**src/rtl/soc_membus_arbiter.sv**
```systemverilog
// Two-master arbiter for one shared memory slave.
// Registered grant, alternating tie-break, per-transaction timeout.
module soc_membus_arbiter #(
    parameter int ADDR_WIDTH = 32,
    parameter int TIMEOUT    = 64
) (
    input  logic                  clk,
    input  logic                  res,
    input  logic                  m0_req,
    input  logic [ADDR_WIDTH-1:0] m0_addr,
    input  logic [31:0]           m0_wdata,
    input  logic [3:0]            m0_wstrb,
    output logic                  m0_ready,
    output logic [31:0]           m0_rdata,
    output logic                  m0_err,
    input  logic                  m1_req,
    input  logic [ADDR_WIDTH-1:0] m1_addr,
    input  logic [31:0]           m1_wdata,
    input  logic [3:0]            m1_wstrb,
    output logic                  m1_ready,
    output logic [31:0]           m1_rdata,
    output logic                  m1_err,
    output logic                  s_req,
    output logic [ADDR_WIDTH-1:0] s_addr,
    output logic [31:0]           s_wdata,
    output logic [3:0]            s_wstrb,
    input  logic                  s_ready,
    input  logic [31:0]           s_rdata,
    output logic [1:0]            grant
);

    typedef enum logic [1:0] {
        IDLE  = 2'd0,
        BUSY0 = 2'd1,
        BUSY1 = 2'd2
    } state_t;

    localparam logic [15:0] CNT_MAX = 16'(TIMEOUT - 1);

    state_t      state;
    state_t      state_n;
    logic        last;
    logic        last_n;
    logic [15:0] cnt;
    logic        expire;

    assign expire = (cnt == CNT_MAX);

    // State and last-served master registers.
    always_ff @(posedge clk or negedge res) begin
        if (!res) begin
            state <= IDLE;
            last  <= 1'b1;
        end else begin
            state <= state_n;
            last  <= last_n;
        end
    end

    // Timeout counter: restarts on every new grant, ages while waiting.
    always_ff @(posedge clk or negedge res) begin
        if (!res) begin
            cnt <= 16'd0;
        end else if (state_n != state) begin
            cnt <= 16'd0;
        end else if (state != IDLE) begin
            cnt <= cnt + 16'd1;
        end
    end

    // Arbitration, slave forwarding and completion/timeout responses.
    always_comb begin
        state_n  = state;
        last_n   = last;
        grant    = 2'b00;
        s_req    = 1'b0;
        s_addr   = '0;
        s_wdata  = '0;
        s_wstrb  = '0;
        m0_ready = 1'b0;
        m0_rdata = '0;
        m0_err   = 1'b0;
        m1_ready = 1'b0;
        m1_rdata = '0;
        m1_err   = 1'b0;
        unique case (state)
            IDLE: begin
                if (m0_req && m1_req) begin
                    state_n = last ? BUSY0 : BUSY1;
                end else if (m0_req) begin
                    state_n = BUSY0;
                end else if (m1_req) begin
                    state_n = BUSY1;
                end
            end
            BUSY0: begin
                grant   = 2'b01;
                s_req   = 1'b1;
                s_addr  = m0_addr;
                s_wdata = m0_wdata;
                s_wstrb = m0_wstrb;
                if (s_ready || expire) begin
                    m0_ready = 1'b1;
                    m0_rdata = s_ready ? s_rdata : 32'd0;
                    m0_err   = !s_ready;
                    last_n   = 1'b0;
                    state_n  = m1_req ? BUSY1 : IDLE;
                end
            end
            BUSY1: begin
                grant   = 2'b10;
                s_req   = 1'b1;
                s_addr  = m1_addr;
                s_wdata = m1_wdata;
                s_wstrb = m1_wstrb;
                if (s_ready || expire) begin
                    m1_ready = 1'b1;
                    m1_rdata = s_ready ? s_rdata : 32'd0;
                    m1_err   = !s_ready;
                    last_n   = 1'b1;
                    state_n  = m0_req ? BUSY0 : IDLE;
                end
            end
            default: begin
                state_n = IDLE;
            end
        endcase
    end

endmodule

```
**config.mk**
```make
export PLATFORM = ihp-sg13g2
export DESIGN_NAME = soc_membus_arbiter
export DESIGN_NICKNAME = d
export VERILOG_FILES = /design/src/rtl/soc_membus_arbiter.sv
export SDC_FILE = /design/constraint.sdc
export NUM_CORES = 1
export LEC_CHECK = 0
export ABC_AREA = 1
export ABC_CLOCK_PERIOD_IN_PS = 1700
export BUFFER_PORTS_ARGS = -buffer_cell sg13g2_buf_1
export CAP_MARGIN = 40
export CORE_MARGIN = 25
export CORE_UTILIZATION = 38
export DETAILED_ROUTE_END_ITERATION = 16
export GPL_ROUTABILITY_DRIVEN = 0
export PLACE_DENSITY = 0.83
export SLEW_MARGIN = 20
export SYNTH_ARGS = -nofsm -noshare
export SYNTH_HDL_FRONTEND = slang
export SYNTH_SLANG_ARGS = --single-unit
```
**constraint.sdc**
```tcl
create_clock -name clk -period 1.7 [get_ports clk]
set_input_delay 0.34 -clock clk [delete_from_list [all_inputs] [get_ports clk]]
set_output_delay 0.34 -clock clk [all_outputs]
set_load 0.02 [all_outputs]
```
# After elaboration in Yosys (flattened, before gate mapping)
# Cells that the tools add are included.
# op_classes
n_addsub	1
multipliers	0
div_mod_pow	0
order_cmp	0
eq_ne	6
n_shift	0
mux	29
bitwise_logic	0
reduce_logical	9
# ops
op	count
$mux 32	4
$pmux 32 s2	2
$mux 16	2
$add 16x1->16 const B	1
$eq 16x6->1 const B	1
$mux 2	7
$mux 1	10
$pmux 4 s2	1
$pmux 2 s3	1
$reduce_bool 2->1	3
$ne 2x2->1 const B	2
$pmux 2 s2	1
$reduce_and 3->1	1
$eq 2x1->1 const B	1
$eq 2x2->1 const B	1
$logic_not 2->1	1
$ne 2x2->1	1
$pmux 1 s2	1
$reduce_or 2->1	1
$logic_and 1x1->1	1
$logic_not 1->1	1
$logic_or 1x1->1	1
# word_totals
regBits	19
latch_bits	0
mem_bits_rw	0
mem_bits_ro	0
input_bits	173
out_inout_bits	139
word_cells	48
memories	0

# Depth between registers and ports, before layout
# Gate-level depths: netlist of the first run.
# depth
ltp_word	6
mapped_depth	16
mapped_depth_nobuf	15

# Least setup slack after synthesis of the first run
# No wires, ideal clock.
# synth_timing
path_type	reg2out
startpoint	register state[0]
endpoint	output m0_rdata[0]
t_arrival_ps	1076
t_required_ps	1360
path_slack_ps	284
stages_incl_launch_ff	7
n_path_buf	2
path_cell_list	dfrbpq_1 > inv_1 > nor2_1 > inv_1 > buf_1 > buf_1 > nor3_1
# synth_via
elab_chain_len	2
# synth_lines
item	line_no	text
start, declared	40	state_t state;
start signal, assigned	55	state <= state_n;
$eq 2x1->1	86	unique case (state)
$mux 32	86	
end, declared	14	output logic [31:0] m0_rdata,
# Every way passes these cells.

# Worst setup path in the final report of the first run
# layout_timing
startpoint	register state[1]
endpoint	output s_addr[20]
# layout_via
elab_chain_len	2
elab_cells_between_ends	3
cone_classes	eq/ne (2); mux (1)
# layout_lines
item	line_no	text
$eq 2x2->1 or $eq 2x1->1 (tied branches)	86	
$pmux 32 s2 *	86	
end, declared	24	output logic [ADDR_WIDTH-1:0] s_addr,
# Mark *: on every way between the ends. The rest lies on a longest branch, timed or not.

==> out/metrics.yaml, run 1 <==
detailed_routing:
  ant_nets: 0
  wl_metal2_um: 11300
  num_vias: 4334
  route.detailed.drc: 0
  wl_metal3_um: 9280
  drt_wl_total_um: 22100
  wl_metal4_um: 1470
  vias_per_cell: 5.36
  drtIter0Drc: 347
  dr.pass1.iters: 5
  route.detailed.wl_per_inst_um: 27.4
power_and_ir_drop:
  pwr-share-seq: 0.209
  intPower_mw: 1.51
  combPwrFrac: 0.730
  pwr-share-clk: 0.062
  p_sw_mw: 1.84
  switching_share: 0.549
  p_per_area_nw_per_um2: 482
  leakage_nw: 301
  vdd_drop_max_v: 0.00786
floorplan:
  die_h_um: 158
  row_count: 28
  die_w_um: 158
  io_pins: 312
  fp.coreArea_um2: 11300
  tapCellCount: 0
  dieArea_um2: 24900
  initial_core_util: 0.391
min_path:
  hold_class: "flop to flop"
  hold_depth: 2
synthesis:
  syn-cell-area_um2: 4430
  syn_inst: 468
  syn_area_per_cell_um2: 9.46
  ys_warn_count: 1
  synthesis.nets: 641
  synth.distinct_cells: 23
  ys_ff_latch: 19
  ys_seq_area_frac: 0.210
cts:
  clock_latency_ns: 0.19
  cts_inserted_buffers: 5
  h-tree-depth: 2
  clk_path_buf_depth: 2
  clkTransAtPathRegs_ns: 0.04
  cts_root_buf: "buf_4"
  clkSinkCount: 19
  cts_tree: "built"
  cts_hold_buf: 0
layout:
  post-route-util: 0.615
  fill_cells: 666
  drive_gt1_frac: 0.0582
  nets: 982
  fin_cells: 808
  antenna_cells: 0
  syn_to_final_growth_pct: 57.4
critical_path:
  crit_path_max_fanout: 7
  crit_required_ns: 1.36
  rrSetupSlack_ns: 0.20
  critPathKind: "flop to output port"
  end_kind: "output port"
  crit_path_start_kind: "flop"
  worst-r2r-cell-count: 15
  arrival_ns: 1.28
sta:
  clock_skew_ns: 0.00237
  whs_ns: 0.306
  setup_violations: 0
  period_needed_ns: 1.62
  fmax_mhz: 618
  tightest_slew_ns: 0.219
  slew_headroom: 0.913
  fanout_violations: 0
  hold_viol_final: 0
  period_share: 0.952
  finalMaxSlewViolations: 0
placement:
  dpl.cell_count: 798
  io_buffers: 311
  place_hpwl_um: 20000
run:
  maxCapViolCount: 0
global_route:
  first_global_vias: 3849
  grtUsagemetal2: 0.301
  globalRouteTotalUtil: 0.112
  grt_overflow: 0
  grt_max_degree: 9
  antenna_found_initial: 0
  grt_busiest_layer: "Metal2"
  grt.metal3_usage: 0.161
  grt_pass1_wl_um: 30000
  use_metal4: 0.00205
status:
  status: "finished, final reports clean"
[logic make-up after synthesis]
| group | after synthesis | synth area share |
|---|---|---|
| compound gates | 80 | 0.166 |
| xor+xnor | 6 | 0.0197 |
| buf+inv | 152 | 0.207 |
| flops | 19 | 0.210 |
| simple gates | 211 | 0.397 |
[layer usage]
metal | vias up | share of wire
Metal2 | 1988 | 0.51
Metal1 | 2134 | -
Metal4 | 2 | 0.067
Metal5 | - | 0.000090
Metal3 | 210 | 0.42
[stage by stage]
stage / total power, mW / setup slack (ns) / cell area, um^2 / setup TNS (ns)
after floorplan: 2.16 / 0.284 / 4430 / 0
after global placement: 3.03 / 0.193 / 6800 / 0
after detailed placement: 3.09 / 0.0975 / 6800 / 0
after CTS: 3.31 / 0.0325 / 6890 / 0
after global routing: 3.59 / -0.0260 / 6960 / -0.152
final: 3.36 / 0.0808 / 6960 / 0
[flip-flops by register name, indices dropped and copies added, names as in the netlist]
| register | cells |
|---|---|
| last | 1 |
| state | 2 |
| cnt | 16 |
[layout make-up]
| type | instances | area (um^2) | area share |
|---|---|---|---|
| clock buffers | 5 | 72.6 | 0.0104 |
| multi-input cells | 297 | 2590 | 0.372 |
| inverters | 120 | 662 | 0.0951 |
| clock inverters | 1 | 5.44 | 0.000782 |
| flip-flops and latches | 19 | 931 | 0.134 |
| repair buffers | 366 | 2710 | 0.388 |
[Yosys cell counts (all sizes together)]
library cell  instances  area (um^2)
nand2                92          693
xnor2                 5         72.6
dfrbpq               19          931
nand4                 2         21.8
a21oi                 4         36.3
buf                  32          256
nand3                13          118
nor2b                 1         9.07
a22oi                 1         10.8
nor3                 72          668
and3                  1         12.7
nor2                 28          218
xor2                  1         14.5
nand2b                2         18.1
inv                 120          659
a21o                  2         25.4
o21ai                73          662
[worst paths after layout]
kind / start / end
min in group asynchronous: res / cnt[11]
max in group asynchronous: res / state[1]
hold / removal: cnt[4] / cnt[4]
hold reg to reg: cnt[4] / cnt[4]
setup reg to reg: cnt[0] / cnt[14]
setup / recovery: state[1] / s_addr[20]
[repair_timing]
action | 4_1_cts | 5_1_grt
pin swaps | 0 | 2
hold endpoints to repair | 0 | 0
setup endpoints to repair | 114 | 64
resized for setup | 3 | 20
setup buffers | 0 | 4
[power groups by stage]
stage	clock network [mW]	registers, mW	logic, mW
2_1_floorplan	0	0.697	1.47
3_3_place_gp	0	0.700	2.33
3_5_place_dp	0	0.705	2.38
4_1_cts	0.213	0.700	2.40
5_1_grt	0.235	0.703	2.65
6_report	0.207	0.701	2.45
[placed cells by master, fill, tap and decap left out]
cell type  count
a21o_1         2
a21oi_1        4
a22oi_1        1
and3_1         1
buf_1        342
buf_2         23
buf_4          6
dfrbpq_1      19
inv_1        118
inv_2          2
inv_4          1
nand2_1       85
nand2_2        7
nand2b_1       2
nand3_1       13
nand4_1        2
nor2_1        22
nor2_2         6
nor2b_1        1
nor3_1        70
nor3_2         2
o21ai_1       73
xnor2_1        5
xor2_1         1
[worst max-delay path: stages, from the launching register on]
cell	delay, ns
dfrbpq_1	0.22
inv_1	0.08
nor2_2	0.17
buf_2	0.17
buf_1	0.15
nand2_1	0.09
o21ai_1	0.06
buf_1	0.16
Note: power is estimated with default switching activity, not from simulation.
==> run 2, diff against run 1 <==
--- a/config.mk
+++ b/config.mk
@@ -5,15 +5,14 @@
 export SDC_FILE = /design/constraint.sdc
 export NUM_CORES = 1
 export LEC_CHECK = 0
-export ABC_AREA = 1
 export ABC_CLOCK_PERIOD_IN_PS = 1700
 export BUFFER_PORTS_ARGS = -buffer_cell sg13g2_buf_1
 export CAP_MARGIN = 40
 export CORE_MARGIN = 25
-export CORE_UTILIZATION = 38
+export CORE_UTILIZATION = 36
 export DETAILED_ROUTE_END_ITERATION = 16
 export GPL_ROUTABILITY_DRIVEN = 0
-export PLACE_DENSITY = 0.83
+export PLACE_DENSITY = 0.84
 export SLEW_MARGIN = 20
 export SYNTH_ARGS = -nofsm -noshare
 export SYNTH_HDL_FRONTEND = slang
==> run 2 against run 1 <==
Against the previous run: register-to-register slack better by 0.20 ns; cell count decreased by 12%; largest cell class unchanged; largest power group unchanged; utilization shrank 1.1 points; highest routed layer unchanged; clock skew up 0.0026 ns; hold slack better by 0.032 ns.
==> out/metrics.yaml, run 2 <==
power_and_ir_drop:
  leakage_nw: 287
  p_per_area_nw_per_um2: 508
  p_total_mw: 3.24
  vdd_drop_max_v: 0.0101
layout:
  top_regs: "cnt x16, state x2, last x1"
  regArea_um2: 931
  largest_reg_flops: 16
  layout_commonest_cell: "buf_1"
  regMostFlops: "cnt"
  design_area_um2: 6380
  nets: 885
  drive_gt1_frac: 0.0309
  antenna_cells: 0
  mostFrequentLayoutCells: "buf_1 (351), nor2_1 (83), inv_1 (72), a22oi_1 (70), nand2_1 (44)"
  fill_cells: 611
  multiInputGateArea_um2: 2350
  syn_to_final_growth_pct: 62.7
  fin_cells: 711
detailed_routing:
  route.detailed.wl_per_inst_um: 30.1
  dr.pass1.iters: 4
  ant_nets: 0
  vias_per_cell: 5.34
  drt_wl_total_um: 21400
  drtIter0Drc: 228
  route.detailed.drc: 0
  num_vias: 3800
global_route:
  first_global_vias: 3581
  grt_pass1_wl_um: 29900
  grt_overflow: 0
  grt_max_degree: 9
  globalRouteTotalUtil: 0.117
  antenna_found_initial: 0
synthesis:
  ys_warn_count: 1
  synth_top_area_frac: 0.237
  ys_top_cells_by_area: "dfrbpq_1 (24%), a22oi_1 (19%), nor2_1 (15%)"
  ys.flop_type: "dfrbpq_1"
  yosys.area.top_type: "dfrbpq_1"
  synth.distinct_cells: 28
  syn-cell-area_um2: 3920
  syn_area_per_cell_um2: 10.4
  synth_most_common_cell: "nor2_1"
  syn_inst: 376
  ys_seq_area_frac: 0.237
  synthesis.nets: 549
  synth_common_cells: "nor2_1 (83), inv_1 (72), a22oi_1 (70), nand2_1 (44), buf_1 (23)"
  ys_ff_latch: 19
cts:
  cts_inserted_buffers: 5
  cts_root_buf: "buf_4"
  clk_path_buf_depth: 2
  clkSinkCount: 19
  clkTransAtPathRegs_ns: 0.04
  cts_tree: "built"
  h-tree-depth: 2
  cts_hold_buf: 0
  clock_latency_ns: 0.19
critical_path:
  arrival_ns: 1.23
  critPathKind: "flop to output port"
  r2r-start: "state[1]"
  r2r-end: "cnt[2]"
  crit_required_ns: 1.36
  rrSetupSlack_ns: 0.40
  crit_path_start_kind: "flop"
  end_kind: "output port"
  worst-r2r-cell-count: 7
  crit_path_max_fanout: 7
floorplan:
  initial_core_util: 0.371
  die_w_um: 154
  tapCellCount: 0
  fp.coreArea_um2: 10600
  row_count: 27
  dieArea_um2: 23800
  die_h_um: 154
  io_pins: 312
sta:
  tightest_slew_ns: 0.395
  fmax_mhz: 635
  period_needed_ns: 1.57
  tns_ns: 0
  slew_headroom: 0.842
  grt_setup_unrepaired: "no"
  clock_skew_ns: 0.00492
  setup_violations: 0
  hold_viol_final: 0
  finalMaxSlewViolations: 0
  period_share: 0.926
  whs_ns: 0.338
  fanout_violations: 0
placement:
  dpl.cell_count: 703
  place_area_um2: 6270
  place_hpwl_um: 19800
  io_buffers: 311
min_path:
  hold_class: "flop to flop"
  min_from: "cnt[5]"
  hold_depth: 2
  worstHoldEndpoint: "cnt[5]"
status:
  status: "finished, final reports clean"
run:
  maxCapViolCount: 0
-- run 2: metrics by stage --
stage	utilization	worst slack [ns]
after floorplan	-	0.477
after global placement	0.593	0.245
after detailed placement	0.593	0.171
after CTS	0.602	0.0162
after global routing	0.603	0.000544
final	0.603	0.125
-- run 2: report_power, final --
group | internal (mW) | switching [mW]
sequential | 0.671 | 0.0325
combinational | 0.738 | 1.60
clock | 0.110 | 0.0955
total | 1.52 | 1.72
-- run 2: timing repair --
action	CTS	global route
gates cloned	0	0
setup endpoints to repair	14	41
resized for setup	1	8
setup buffers	2	0
-- run 2: final cells by class --
class                   count  area share
repair buffers            359       0.410
multi-input cells         254       0.369
flip-flops and latches     19       0.146
inverters                  73      0.0628
clock buffers               5      0.0114
clock inverters             1    0.000853
-- run 2: worst max-delay path by stage --
stage	from	endpoint	slack, ns	cells past startpoint
3_3_place_gp	state[1]	s_addr[11]	0.24	7
2_1_floorplan	state[0]	s_addr[12]	0.48	8
3_5_place_dp	state[1]	s_wdata[0]	0.17	7
6_report	state[1]	m0_rdata[14]	0.13	6
5_1_grt	state[1]	s_addr[24]	0.0005	7
4_1_cts	state[1]	s_wdata[0]	0.02	7
-- run 2: worst max-delay path, stage by stage (launching register included) --
cell and delay (ns):
dfrbpq_1 0.22, nand2b_1 0.16, buf_1 0.16, buf_1 0.14, buf_1 0.14, nor2_1 0.08, buf_1 0.15
-- run 2: logic make-up after synthesis --
family / count (synthesis) / share of synthesized area
DFF: 19 / 0.237
xor gates and xnor gates: 14 / 0.0518
muxes: 1 / 0.00509
and+or+nand+nor: 159 / 0.320
AOI/OAI and AO/OA: 80 / 0.221
buffers and inverters: 103 / 0.164
-- run 2: per-layer routing --
metal   global-route usage  vias to the layer above  wire length [um]
Metal3               0.183                      133              9730
Metal4             0.00345                        2               989
Metal2               0.292                     1762             10700
Metal1                   -                     1903                 -
Metal5             0.00134                        -                61
